===== config.mk =====
export PLATFORM = asap7
export DESIGN_NAME = clk_div_mc
export DESIGN_NICKNAME = d
export VERILOG_FILES = /design/src/rtl/clk_div_mc.sv
export SDC_FILE = /design/constraint.sdc
export NUM_CORES = 1
export LEC_CHECK = 0
export ABC_AREA = 1
export BUFFER_PORTS_ARGS = -buffer_cell BUFx4_ASAP7_75t_R
export CAP_MARGIN = 10
export CORE_MARGIN = 3
export CORE_UTILIZATION = 40
export CORNER = BC
export CTS_CLUSTER_DIAMETER = 20
export DETAILED_ROUTE_END_ITERATION = 8
export HOLD_SLACK_MARGIN = 12.0
export SLEW_MARGIN = 20
export SYNTH_ARGS = -nofsm -noshare
export SYNTH_HDL_FRONTEND = slang
export SYNTH_SLANG_ARGS = --single-unit

===== constraint.sdc =====
# times in ps, capacitances in fF
create_clock -name clk_i -period 940 [get_ports clk_i]
set_input_delay 188 -clock clk_i [delete_from_list [all_inputs] [get_ports clk_i]]
set_output_delay 188 -clock clk_i [all_outputs]
set_load 2 [all_outputs]

===== src/rtl/clk_div_mc.sv =====
// clk_div_mc: N-channel programmable clock divider.
// Each channel owns an active divisor, a pending divisor with flag, and a
// phase counter. Handshake note: load_i/sync_i/en_i are plain level inputs
// sampled on every rising edge of clk_i; there is no valid/ready pairing,
// a load strobe is accepted unconditionally on the edge it is seen high.
// Outputs are registered; the phase register p_q holds the phase that the
// current clk_o/tick_o values describe.
module clk_div_mc #(
    parameter int W       = 8,
    parameter int N       = 4,
    parameter int DIV_RST = 2
) (
    input  logic             clk_i,
    input  logic             rst_i,
    input  logic [N-1:0]     en_i,
    input  logic             sync_i,
    input  logic [N-1:0]     load_i,
    input  logic [N*W-1:0]   div_i,
    output logic [N-1:0]     clk_o,
    output logic [N-1:0]     tick_o,
    output logic [N-1:0]     pend_o
);

    localparam logic [W-1:0] ONE_W  = {{(W-1){1'b0}}, 1'b1};
    localparam logic [W:0]   ONE_W1 = {{W{1'b0}}, 1'b1};
    localparam logic [W-1:0] D_RST  = W'(DIV_RST);

    for (genvar n = 0; n < N; n++) begin : g_ch
        logic [W-1:0] d_q;      // active divisor
        logic [W-1:0] pdiv_q;   // pending divisor
        logic         pend_q;   // pending divisor waiting to be applied
        logic [W-1:0] p_q;      // phase of the currently presented cycle
        logic         act_q;    // channel was counting on the previous edge
        logic         clk_q;
        logic         tick_q;

        logic         start;
        logic         phase0;
        logic         apply;
        logic [W-1:0] p_nxt;
        logic [W-1:0] d_eff;
        logic [W:0]   h_eff;

        // Next phase, divisor application decision and high time (W+1 bits).
        // A restart (sync, enable rising, or leaving D=0) is a phase-0 edge,
        // so a pending divisor is taken on it and used for that new period.
        always_comb begin
            start = sync_i | ~act_q | (d_q == '0);
            if (start || (p_q == d_q - ONE_W)) begin
                p_nxt = '0;
            end else begin
                p_nxt = p_q + ONE_W;
            end
            phase0 = (p_nxt == '0);
            apply  = pend_q & (~en_i[n] | phase0);
            d_eff  = apply ? pdiv_q : d_q;
            h_eff  = ({1'b0, d_eff} + ONE_W1) >> 1;
        end

        // Channel registers: divisor load/apply, then counting or idling.
        // A load on the same edge as an apply queues behind the applied value.
        always_ff @(posedge clk_i) begin
            if (rst_i) begin
                d_q    <= D_RST;
                pdiv_q <= '0;
                pend_q <= 1'b0;
                p_q    <= '0;
                act_q  <= 1'b0;
                clk_q  <= 1'b0;
                tick_q <= 1'b0;
            end else begin
                if (apply) begin
                    d_q    <= pdiv_q;
                    pend_q <= 1'b0;
                end
                if (load_i[n]) begin
                    pdiv_q <= div_i[n*W +: W];
                    pend_q <= 1'b1;
                end
                if (!en_i[n] || (d_eff == '0)) begin
                    p_q    <= '0;
                    act_q  <= 1'b0;
                    clk_q  <= 1'b0;
                    tick_q <= 1'b0;
                end else begin
                    p_q    <= p_nxt;
                    act_q  <= 1'b1;
                    clk_q  <= ({1'b0, p_nxt} < h_eff);
                    tick_q <= phase0;
                end
            end
        end

        assign clk_o[n]  = clk_q;
        assign tick_o[n] = tick_q;
        assign pend_o[n] = pend_q;
    end

endmodule

# Word level (Yosys, flattened, before mapping)
# Cells that the tools add are included.
# classes
addsub	12
order_cmp	4
n_eq_ne	4
mux	20
bitwise_logic	24
reduce_logical	32
# op_table
op	n
8-bit logical NOT	12
8-bit two-way mux	8
8-bit by 1-bit adder with 9-bit output, second input constant	4
8-bit by 1-bit adder with 8-bit output, second input constant	4
8-bit equality test	4
8-bit < comparator	4
8-bit by 1-bit subtractor with 8-bit output, second input constant	4
1-bit two-way mux	12
1-bit OR	12
1-bit logical OR	8
1-bit NOT	8
2-bit nonzero test	4
2-bit OR reduction	4
1-bit AND	4
1-bit logical NOT	4
# totals
reg_bits	112
input_bits	43
out_inout_bits	12
word_cells	124

# Longest topological paths before layout
# Gate-level depths: netlist of run 1.
# depth
ltp_word	12
ltp_mapped	26
mapped_depth_nobuf	24

# Least setup slack after synthesis of run 1
# Ideal clock, no wire load.
# synth_path
path_kind	in2reg
start	input sync_i
end	register g_ch[0].clk_q
setup_ps	15.3
arrival_time_ps	455.4
t_required_ps	924.7
setup_slack_ps	469.3
path_stages	18
path_buffers	2
path_cell_list	OR2x2 -> AOI21x1 -> OAI21x1 -> BUFx6f -> AOI21x1 -> NOR2x1 -> AOI21x1 -> BUFx6f -> OAI21x1 -> NAND2x1 -> NOR2x1 -> NAND2x2 -> NOR3x2 -> NAND2x1 -> AOI21x1 -> OAI21x1 -> NOR2x1 -> NOR2x1
# synth_via
elab_chain_len	11
elab_cells_between_ends	13
cone_classes	add/sub (1); order compare (1); mux (2); bitwise (4); reduce/logical (5)
# synth_rtl
element	line_no	text
start: declaration	16	input logic sync_i,
1-bit OR * (2 in series)	48	start = sync_i | ~act_q | (d_q == '0);
1-bit logical OR *	49	if (start || (p_q == d_q - ONE_W)) begin
8-bit two-way mux *	49	
branches (longest 7 deep; another with 8-bit by 1-bit adder with 9-bit output)	--	
end signal: assignment	88	clk_q <= ({1'b0, p_nxt} < h_eff);
end: declaration	34	logic clk_q;
# Mark *: on every way between the ends.
# A chain may end at the register's enable or synchronous reset.

# Worst setup path after layout of run 1
# Same ends and word-level chain as after synthesis.

==> metrics.md, run 1 <==
| Metric | Value |
|---|---|
| Die area | 564.0 sq um |
| Post-route cell area | around 130 sq um |
| Fin. Hold Viols | 0 |
| Dpl cell area | 131.3 sq um |
| NumNets Final | 1129 |
| Initial Utilization | 41.17% |
| Library cells used by synthesis | 34 |
| Post-Syn Area | 126.0 sq um |
| Syn Inst Count | 1066 |
| Fmax | 2022 MHz |
| FF+latch area | ~33 sq um |
| Result of the run | finished clean |
| LEAKAGE | 0.08465 uW |
| Synth warn | 1 |
| Worst hold endpoint | g_ch[1].tick_q |
| Max Cap Viol | 0 |
| H-tree depth | 3 |
| Tot GR Track Use | 5.064% |
| Final period util | 52.62% |
| CTS Buffer Depth | 2 |
| Slew Limit Fails | 0 |
| Final antenna-violating net count | 0 |
| Die width | about 24 um |
| Ports | 55 |
| DP Wirelength | 1948 um |
| Sequential fraction of the synthesis area | 25.92% |
| Syn Area/Cell | 0.1182 sq um |
| Rows | 64 |
| Fin Setup TNS | 0 ps |
| CTS Hold Buffers Added | 0 |
| Starting DRC count in detailed routing | 117 |
| RSZ-0062 raised after global routing | no |
| Chip height | 23.75 um |
| Drt pass-1 iters | 3 |
| Critical Path AT | 541 ps |
| Seq cells post-synth | ~110 |
| Final WL | approximately 2300 um |
| Max_slew headroom | 50.29% |
| Filler cells | 1597 |
| CTS Buf Count | 9 |
| CORE AREA | 306.1 sq um |
| Origin of the critical flop-to-flop path | g_ch[1].d_q[0] |
| CTS tree | built |
| Crit end category | register |
| Post-DR vias/cell | 6.444 |
| Post-synthesis async set-or-reset flop share | 0% |
| Worst hold path depth | 2 |
| Placer Congestion | 0.5370 |
| Wire length of the first global-routing pass | 3699 um |
| Clock Skew | 5.943 ps |
| Area leader, netlist | DFFHQNx1 |
| Register-to-Register Setup Slack | 450 ps |
| Routed vias | 7855 |
| Area growth syn-to-layout | 6.260% |
| Startpoint of the worst hold path | g_ch[1].p_q[5] |
| Post-CTS resize count | 0 |
| Clock Pin Slew Worst Setup and Hold Paths | 27 ps |
| Postcts setup bufs | 0 |
| VDD IR-drop max | ~0.0012 V |
| Main synth FF type | DFFHQNx1 |
| Number of global-route vias before repair | 7374 |
| Hold Path Class | reg2reg |
| Share of layout cells above drive strength 1 | a little over a quarter |
| Worst r2r path cells | 20 |
| WP data required | between 900 and 1000 ps |
| Multi-input logic area | around 80 sq um |
| Pin count of the biggest net entering global routing | 47 |
| Most common cell in the netlist | INVx1 |
| Grt total ovfl | 0 |
| Top post-synthesis cells by count | 151 x INVx1, 135 x NAND2x1, 132 x NOR2x1 |
| Clock root cell | BUFx4 |
| Setup Viol. Count Final | 0 |
| Hold WS | between 50 and 60 ps |
| N_diodes | 0 |
| Crit Reg-Reg Endpoint | g_ch[1].clk_q |
| Sink Count | 112 |
| Port Buf Inserts | between 50 and 60 |
| Worst setup SP type | primary input |
| Crit path max fanout | 12 |
| Power Dens Cells | 3172 nW/um^2 |
| Tmin final | 494.6 ps |
| Net Count, Synth | 1109 |
| Worst Path Class, Setup | in2reg |
| Yosys top cell area share | 25.92% |
| Worst-Skew Late Latency | around 56 ps |
| Cells taking the most area after synthesis | DFFHQNx1 26%, OAI21x1 9.9%, NAND2x1 9.4%, NOR2x1 9.2%, XOR2x2 5.9% |
| Least-Margin Pin Slew | 159.1 ps |
| Per-cell routed wire length | 1.897 um |
| # DRC | 0 |
[critical path: stages]
cell	delay (ps)
BUFx4	18
OR2x2	18
AOI21x1	12
OAI21x1	38
AOI21x1	21
NOR2x1	16
AOI21x1	43
NOR2x1	32
NAND2x1	14
OA21x2	28
INVx1	19
NAND3x1	24
NAND2x1	14
OAI21x1	12
NOR2x1	10
NAND2x1	11
NOR2x1	9
NOR2x1	8
[power by group]
| group | leakage [uW] | internal [uW] | total [uW] | switching [uW] |
|---|---|---|---|---|
| clock network | 0.00150 | 32.6 | 108 | 75.5 |
| logic | 0.0651 | 50.7 | 118 | 67.0 |
| registers | 0.0181 | 188 | 199 | 10.8 |
| total | 0.0847 | 271 | 425 | 153 |
[layout make-up]
type | count | area share (%)
inverters | 159 | 5.292
well taps | 128 | 2.787
multi-input cells | 749 | 61.38
flip-flops and latches | 112 | 24.39
repair buffers | 55 | 4.181
clock buffers | 9 | 0.6860
clock inverters | 7 | 1.285
[state kept, by name, indices dropped and copies added, names as in the netlist]
signal,flops
g_ch.act_q,4
g_ch.clk_q,4
g_ch.d_q,32
g_ch.p_q,32
g_ch.pdiv_q,32
g_ch.pend_q,4
g_ch.tick_q,4
[worst max path at each step]
| stage | cells after the start | to | startpoint |
|---|---|---|---|
| floorplan | 18 | g_ch[0].clk_q | sync_i |
| global placement | 18 | g_ch[0].clk_q | sync_i |
| detailed placement | 18 | g_ch[0].clk_q | sync_i |
| CTS | 18 | g_ch[0].clk_q | sync_i |
| global route | 20 | g_ch[1].clk_q | g_ch[1].d_q[0] |
| finish | 18 | g_ch[0].clk_q | sync_i |
[per-layer routing]
layer	global-route usage, %	up-vias	routed length [um]
M4	1.829	40	155
M3	10.12	201	1129
M1	-	3379	-
M5	1.146	0	50
M7	0	-	0
M6	0	0	0
M2	11.38	4235	976
[kinds of logic (layout without fill, tap and decap cells)]
family | after synthesis | in the layout | synth area share, %
AOI/OAI and AO/OA | 240 | 240 | 21.35
xor gates and xnor gates | 62 | 62 | 7.983
adders and majority gates | 1 | 1 | 0.1041
buffers and inverters | 205 | 230 | 8.863
DFF | 112 | 112 | 25.92
and+or+nand+nor | 446 | 446 | 35.79
[metrics by stage]
| stage | total power (uW) | utilization (%) | setup slack [ps] | std cells |
|---|---|---|---|---|
| finish | 424.7 | 43.75 | 445.4 | 1219 |
| global route | 439.5 | 43.75 | 423.3 | 1219 |
| CTS | 428.2 | 43.75 | 447.2 | 1219 |
| detailed placement | 324.2 | 42.89 | 383.4 | 1203 |
| global placement | 323.9 | 42.89 | 389.0 | 1203 |
| floorplan | 310.5 | - | 469.3 | 1066 |
[layout by cell type, fill, tap and decap left out, types with 3 or more instances in the layout]
cell type,synthesis,layout
INVx1,151,151
NAND2x1,135,135
NOR2x1,132,132
DFFHQNx1,112,112
OAI21x1,107,107
BUFx4,0,63
AOI21x1,52,52
AND2x2,50,50
OA21x2,47,47
XOR2x2,46,46
NAND3x1,38,38
AND3x1,25,25
NAND2x2,21,21
AO21x1,17,17
OA211x2,14,14
NOR3x1,11,11
NOR2x2,9,9
XNOR2x2,8,8
OR3x1,8,8
XOR2x1,7,7
INVx2,7,7
OR2x2,5,5
AND4x1,5,5
NOR3x2,3,3
(Power assumes the default switching activity.)
==> run 2, diff against run 1 <==
ABC_AREA = 0   (was 1)
clock period = 500 ps   (was 940 ps; I/O delays follow)
==> run 2 against run 1 <==
Against the previous run: non-clock buffer count is the same; synthesized cell count shrank 21%; critical path depth shrank 5; die area shrank 12%; worst hold slack lost 4.1 ps; power grew 79%; via count shrank 10%; register-to-register slack lost 380 ps; count of clock-buffer cells in the layout grew 3; sequential share of layout area grew 4.6 points; routed wire length shrank 12%; clock skew shrank 0.16 ps; critical path type is now reg2reg; critical endpoint is now g_ch[2].clk_q.
==> metrics.md, run 2 <==
| Metric | Value |
|---|---|
| Worst setup SP type | register (was primary input) |
| H-tree depth | 3 (unchanged) |
| Placed insts | 954 (was 1203) |
| Final WL | 2047 um (was 2313 um) |
| Placer Congestion | 0.5510 (was 0.5370) |
| Tmin final | 429.5 ps |
| Pin count of the biggest net entering global routing | 36 (was 47) |
| Postcts setup bufs | 0 (unchanged) |
| DR WL M4 | 168 um (was 155 um) |
| Clock power share | 28.2% (was 25.5%) |
| Number of global-route vias before repair | 6458 (was 7374) |
| Post-DR vias/cell | 7.296 (was 6.444) |
| Die width | 22.28 um (was 23.75 um) |
| CTS tree | built (unchanged) |
| Routed vias | 7070 (was 7855) |
| Setup Viol. Count Final | 0 (unchanged) |
| FF+latch area | 32.66 sq um (unchanged) |
| Commonest cells after routing, fill and taps aside | 112 x DFFHQNx1, 71 x NAND2x1, 63 x BUFx4 (was 151 x INVx1, 135 x NAND2x1, 132 x NOR2x1) |
| Hold Path Class | reg2reg (unchanged) |
| CTS Buffer Depth | 2 (unchanged) |
| Initial Utilization | 41.06% (was 41.17%) |
| Library cells used by synthesis | 40 (was 34) |
| Worst-Skew Late Latency | 54 ps (was 56 ps) |
| Worst path max stage delay | 59 ps (was 43 ps) |
| Area leader, netlist | DFFHQNx1 (unchanged) |
| Cells taking the most area after synthesis | DFFHQNx1 31%, NAND2x1 5.9%, OA211x2 5.7%, AND2x2 5.0%, XNOR2x2 4.7% (was DFFHQNx1 26%, OAI21x1 9.9%, NAND2x1 9.4%, NOR2x1 9.2%, XOR2x2 5.9%) |
| Multi-input logic area | 66.19 sq um (was 82.19 sq um) |
| Combinational share of power | 22.4% (was 27.7%) |
| Origin of the critical flop-to-flop path | g_ch[2].d_q[0] (was g_ch[1].d_q[0]) |
| Wire length of the first global-routing pass | 3258 um (was 3699 um) |
| Post-CTS resize count | 0 (unchanged) |
| Starting DRC count in detailed routing | 211 (was 117) |
| Clock root cell | BUFx4 (unchanged) |
| CTS Buf Count | 9 (unchanged) |
| Least-Margin Pin Slew | 102.9 ps (was 159.1 ps) |
| Most common cell in the netlist | DFFHQNx1 (was INVx1) |
| Syn Inst Count | 838 (was 1066) |
| LEAKAGE | 0.07285 uW (was 0.08465 uW) |
| Fin. Hold Viols | 0 (unchanged) |
| Final period util | 85.89% |
| N_diodes | 0 (unchanged) |
| Die area | 496.2 sq um (was 564.0 sq um) |
| CTS Hold Buffers Added | 0 (unchanged) |
| Final worst setup slack | 70.55 ps (was 445.4 ps) |
| CP Cell Sequence | AND5x1 > AND3x1 > AOI211x1 > NAND3x1 > AO21x1 > AO221x1 > AO21x1 > XNOR2x2 > OA222x2 > AO222x2 > NAND2x1 > MAJx2 > AND3x1 (was BUFx4 > OR2x2 > AOI21x1 > OAI21x1 > AOI21x1 > NOR2x1 > AOI21x1 > NOR2x1 > NAND2x1 > OA21x2 > INVx1 > NAND3x1 > NAND2x1 > OAI21x1 > NOR2x1 > NAND2x1 > NOR2x1 > NOR2x1) |
| Rows | 59 (was 64) |
| Wl on M2 | 871 um (was 976 um) |
| Fin Setup TNS | 0 ps (unchanged) |
| Share of layout cells above drive strength 1 | 38.31% (was 26.12%) |
| Post-placement worst setup slack | 72.27 ps (was 383.4 ps) |
| Clock Skew | 5.781 ps (was 5.943 ps) |
| Crit path max-delay cell type | DFFHQNx1 (was AOI21x1) |
| Post-synthesis async set-or-reset flop share | 0% (unchanged) |
| DP Wirelength | 1595 um (was 1948 um) |
| Switching part of the total | 28.96% (was 36.09%) |
| Max_slew headroom | 67.83% (was 50.29%) |
| Net Count, Synth | 881 (was 1109) |
| Tot GR Track Use | 4.908% (was 5.064%) |
| Flop pwr share | 49.4% (was 46.8%) |
| Bufs and invs on worst path | 0 (was 2) |
| VDD IR-drop max | 0.002265 V (was 0.001244 V) |
| Area growth syn-to-layout | 6.440% (was 6.260%) |
| Seq cells post-synth | 112 (unchanged) |
| Yosys top cell area share | 30.82% (was 25.92%) |
| Top post-synthesis cells by count | 112 x DFFHQNx1, 71 x NAND2x1, 60 x AND2x2 (was 151 x INVx1, 135 x NAND2x1, 132 x NOR2x1) |
| Port Buf Inserts | 54 (unchanged) |
| Critical Path AT | 474 ps (was 541 ps) |
| CORE AREA | 258.1 sq um (was 306.1 sq um) |
| CP top delay family | compound AO/OA/AOI/OAI gates (was simple AND/OR/NAND/NOR gates) |
| Chip height | 22.28 um (was 23.75 um) |
| Commonest non-fill, non-tap cell in the layout | DFFHQNx1 (was INVx1) |
| WP data required | 544 ps (was 987 ps) |
| Grt total ovfl | 0 (unchanged) |
| Syn Area/Cell | 0.1264 sq um (was 0.1182 sq um) |
| Post-Syn Area | 106.0 sq um (was 126.0 sq um) |
| Sink Count | 112 (unchanged) |
| Routed wl M3 | 942 um (was 1129 um) |
| Max Cap Viol | 0 (unchanged) |
| Filler cells | 1323 (was 1597) |
| Fmax | between 2000 and 2500 MHz |
| Slew Limit Fails | 0 (unchanged) |
| Per-cell routed wire length | 2.112 um (was 1.897 um) |
| Hold WS | 48.67 ps (was 52.80 ps) |
| Main synth FF type | DFFHQNx1 (unchanged) |
| CP startpoint | g_ch[2].d_q[0] (was sync_i) |
| Max Used Layer | M5 (unchanged) |
| Internal power | 541.5 uW (was 271.4 uW) |
| Clock Pin Slew Worst Setup and Hold Paths | 27 ps (about the same) |
| Worst Path Class, Setup | reg2reg (was in2reg) |
| Post-route insts no fill | 969 (was 1219) |
| Final antenna-violating net count | 0 (unchanged) |
| Crit path max fanout | 12 (unchanged) |
| Total power | 762.4 uW (was 424.7 uW) |
| Top Registers | g_ch.d_q (32), g_ch.p_q (32), g_ch.pdiv_q (32) (unchanged) |
| Drt pass-1 iters | 4 (was 3) |
| Sequential fraction of the synthesis area | 30.82% (was 25.92%) |
| Synth warn | 1 (unchanged) |
| Net Sw Power | 220.8 uW (was 153.3 uW) |
| Result of the run | finished clean (unchanged) |
| Ports | 55 (unchanged) |
| NumNets Final | 890 (was 1129) |
| Crit end category | register (unchanged) |
| Startpoint of the worst hold path | g_ch[0].pend_q (was g_ch[1].p_q[5]) |
| # DRC | 0 (unchanged) |
| RSZ-0062 raised after global routing | no (unchanged) |
| Power Dens Cells | 6760 nW/um^2 (was 3172 nW/um^2) |
run 2: worst min-delay path, delay by kind of cell, from the launching register on:
family           cells  cell delay (ps)
AO/OA/AOI/OAI        1                7
flip-flops           1               42
AND/OR/NAND/NOR      1               14
run 2: path summary, 6_finish.rpt:
check / endpoint / slack [ps] / depth (start not counted)
worst max-delay path: g_ch[2].clk_q / 71 / 13
worst min-delay path: g_ch[0].pend_q / 49 / 2
worst max register to register: g_ch[2].clk_q / 71 / 13
worst min register to register: g_ch[0].pend_q / 49 / 2
run 2: final cells by class:
| cell class | instances | share of cell area, % |
|---|---|---|
| Multi-Input combinational cell | 609 | 58.69 |
| Sequential cell | 112 | 28.96 |
| Timing Repair Buffer | 55 | 4.964 |
| Tap cell | 118 | 3.051 |
| Inverter | 60 | 2.340 |
| Clock buffer | 12 | 1.474 |
| Clock inverter | 3 | 0.5171 |
run 2: metal layers:
metal  global-route usage [%]  vias up
M5                      1.462        0
M4                      1.954       44
M1                          -     2936
M6                          0        0
M7                          0        -
M3                      9.240      222
M2                      11.23     3868
run 2: logic make-up (layout without fill, tap and decap cells):
| logic type | Yosys count | count (layout) | synth area share [%] |
|---|---|---|---|
| buffers and inverters | 117 | 130 | 6.702 |
| xor gates and xnor gates | 62 | 62 | 9.385 |
| DFF | 112 | 112 | 30.82 |
| and+or+nand+nor | 331 | 331 | 28.83 |
| adders and majority gates | 4 | 4 | 0.4954 |
| AOI/OAI and AO/OA | 212 | 212 | 23.76 |
run 2: power groups by stage:
stage	Clock, uW	Combinational (uW)	Sequential (uW)
after floorplan	0	156	382
after global placement	0	171	390
after detailed placement	0	171	390
after CTS	220	171	377
after global routing	227	179	379
final	215	171	377
run 2: metrics by stage:
step / cell area, sq um / util (%)
final: 112.8 / 43.70
after global routing: 112.8 / 43.70
after CTS: 112.8 / 43.70
after detailed placement: 110.5 / 42.83
after global placement: 110.5 / 42.83
after floorplan: 106.0 / -
==> run 3, diff against run 2 <==
==> constraint.sdc (replaced) <==
# times in ps, capacitances in fF
create_clock -name clk_i -period 500 [get_ports clk_i]
set_input_delay 0 -clock clk_i [delete_from_list [all_inputs] [get_ports clk_i]]
set_output_delay 0 -clock clk_i [all_outputs]
set_load 2 [all_outputs]
==> run 3 against run 2 <==
Against the previous run: sequential power barely moved; first-iteration DRC count is 36% higher; register-to-register slack about the same; clock power decreased by 13%; worst hold slack got worse by 33 ps; utilization rose by 4.3 points.
==> metrics.md, run 3 (synthesis results as in run 2) <==
| Metric | Value |
|---|---|
| Crit end category | register (unchanged) |
| DR WL M4 | 161 um (was 168 um) |
| Fin. Hold Viols | 0 (unchanged) |
| Postcts setup bufs | 0 (unchanged) |
| Worst setup SP type | register (unchanged) |
| Clock Skew | 4.968 ps (was 5.781 ps) |
| Wl on M2 | 918 um (was 871 um) |
| Share of layout cells above drive strength 1 | 48.07% (was 38.31%) |
| Grt total ovfl | 0 (unchanged) |
| CTS Buffer Depth | 2 (unchanged) |
| Port Buf Inserts | 54 (unchanged) |
| Wire length of the first global-routing pass | 3577 um (was 3258 um) |
| H-tree depth | 3 (unchanged) |
| CORE AREA | 258.1 sq um (unchanged) |
| Final antenna-violating net count | 0 (unchanged) |
| VDD IR-drop max | 0.002180 V (was 0.002265 V) |
| Starting DRC count in detailed routing | 288 (was 211) |
| Top Registers | g_ch.d_q (32), g_ch.p_q (32), g_ch.pdiv_q (32) (unchanged) |
| Max Cap Viol | 0 (unchanged) |
| Routed wl M3 | 1098 um (was 942 um) |
| Final worst setup slack | 69.15 ps (was 70.55 ps) |
| Sink Count | 112 (unchanged) |
| Initial Utilization | 41.06% (unchanged) |
| Routed vias | 7823 (was 7070) |
| Filler cells | 1331 (was 1323) |
| Post-DR vias/cell | 6.929 (was 7.296) |
| Area growth syn-to-layout | 17.01% (was 6.440%) |
| Placer Congestion | 0.5539 (was 0.5510) |
| Commonest non-fill, non-tap cell in the layout | BUFx2 (was DFFHQNx1) |
| Die width | 22.28 um (unchanged) |
| RSZ-0062 raised after global routing | no (unchanged) |
| Number of global-route vias before repair | 7334 (was 6458) |
| Chip height | 22.28 um (unchanged) |
| # DRC | 0 (unchanged) |
| Crit path max fanout | 12 (unchanged) |
| LEAKAGE | 0.07945 uW (was 0.07285 uW) |
| Power Dens Cells | 6180 nW/um^2 (was 6760 nW/um^2) |
| Least-Margin Pin Slew | 104.0 ps (was 102.9 ps) |
| CTS Buf Count | 9 (unchanged) |
| Pin count of the biggest net entering global routing | 36 (unchanged) |
| Rows | 59 (unchanged) |
| DP Wirelength | 1594 um (was 1595 um) |
| Total power | 766.2 uW (was 762.4 uW) |
| CP Cell Sequence | AND5x1 > AND3x1 > AOI211x1 > NAND3x1 > AO21x1 > AO221x1 > AO21x1 > XNOR2x2 > OA222x2 > AO222x2 > NAND2x1 > MAJx2 > AND3x1 (unchanged) |
| Final WL | 2236 um (was 2047 um) |
| Slew Limit Fails | 0 (unchanged) |
| NumNets Final | 1049 (was 890) |
| Worst-Skew Late Latency | 53 ps (was 54 ps) |
| Result of the run | finished clean (unchanged) |
| N_diodes | 0 (unchanged) |
| Post-route insts no fill | 1129 (was 969) |
| Max_slew headroom | 67.51% (was 67.83%) |
| CTS tree | built (unchanged) |
| Fmax | 2321 MHz (was 2329 MHz) |
| Bufs and invs on worst path | 0 (unchanged) |
| Post-placement worst setup slack | 74.83 ps (was 72.27 ps) |
| Ports | 55 (unchanged) |
| Worst Path Class, Setup | reg2reg (unchanged) |
| Hold Path Class | in2reg (was reg2reg) |
| WP data required | 544 ps (about the same) |
| Crit path max-delay cell type | DFFHQNx1 (unchanged) |
| Critical Path AT | 475 ps (was 474 ps) |
| Worst hold path depth | 7 (was 2) |
| Clock Pin Slew Worst Setup and Hold Paths | 28 ps (was 27 ps) |
| Tot GR Track Use | 5.352% (was 4.908%) |
| Tmin final | 430.9 ps (was 429.5 ps) |
| Final period util | 86.17% (was 85.89%) |
| Setup Viol. Count Final | 0 (unchanged) |
| Worst path max stage delay | 59 ps (about the same) |
| Drt pass-1 iters | 4 (unchanged) |
| Stages on the worst setup path | 13 (unchanged) |
| Fin Setup TNS | 0 ps (unchanged) |
| Die area | 496.2 sq um (unchanged) |
| CP top delay family | compound AO/OA/AOI/OAI gates (unchanged) |
| Clock root cell | BUFx4 (unchanged) |
| Worst r2r path cells | 13 (unchanged) |
| Placed insts | 954 (unchanged) |
| Commonest cells after routing, fill and taps aside | 160 x BUFx2, 112 x DFFHQNx1, 71 x NAND2x1 (was 112 x DFFHQNx1, 71 x NAND2x1, 63 x BUFx4) |
| Per-cell routed wire length | 1.981 um (was 2.112 um) |
==> run 3: cell count changes in the layout (fill, tap and decap cells not counted), sizes merged <==
cell / change
BUF: +158
INV: +2
==> run 3: repair_timing <==
| item | 4_1_cts | 5_1_grt |
|---|---|---|
| hold buffers | 159 | 0 |
| gates resized for setup | 0 | 0 |
| endpoints found under the hold margin | 99 | 0 |
==> run 3: area by class of cell <==
| class | instances | area [sq um] | share of cell area [%] |
|---|---|---|---|
| Multi-Input combinational cell | 609 | 66.19 | 53.39 |
| Sequential cell | 112 | 32.66 | 26.34 |
| Timing Repair Buffer | 214 | 17.19 | 13.87 |
| Tap cell | 118 | 3.441 | 2.775 |
| Inverter | 60 | 2.639 | 2.129 |
| Clock buffer | 11 | 1.108 | 0.8938 |
| Clock inverter | 5 | 0.7436 | 0.5998 |
==> run 3: through the flow <==
stage               cell area [sq um]  hold WS [ps]  utilization [%]
detailed placement              110.5         27.87            42.83
CTS                             124.0         14.31            48.04
floorplan                       106.0         10.71                -
global placement                110.5         27.80            42.83
finish                          124.0         15.87            48.04
global route                    124.0         15.90            48.04
==> run 3: final timing paths <==
path              slack [ps]              to              start
setup / recovery          69   g_ch[2].clk_q     g_ch[2].d_q[0]
hold / removal            16  g_ch[2].d_q[1]            en_i[2]
setup reg to reg          69   g_ch[2].clk_q     g_ch[2].d_q[0]
hold reg to reg           53  g_ch[2].d_q[1]  g_ch[2].pdiv_q[1]
==> run 3: where the power goes <==
group	internal [uW]	total [uW]	leakage [uW]	switching [uW]
Clock	60.9	188	0.00130	128
Sequential	354	377	0.0180	22.7
Combinational	117	201	0.0601	84.1
Total	532	766	0.0795	234
==> run 3: layer usage <==
metal,global-route usage (%),vias to the layer above,share of wire [%]
M7,0,-,0
M6,0,0,0
M5,1.321,0,2.6
M4,1.831,38,7.2
M3,10.97,268,49
M2,11.71,4262,41
M1,-,3255,-
==> run 3: tightest hold or removal path, stage by stage <==
cell and delay, ps:
BUFx2 10, BUFx4 17, NAND3x1 8, AOI21x1 13
OA21x2 18, AO21x1 10, NAND2x1 5
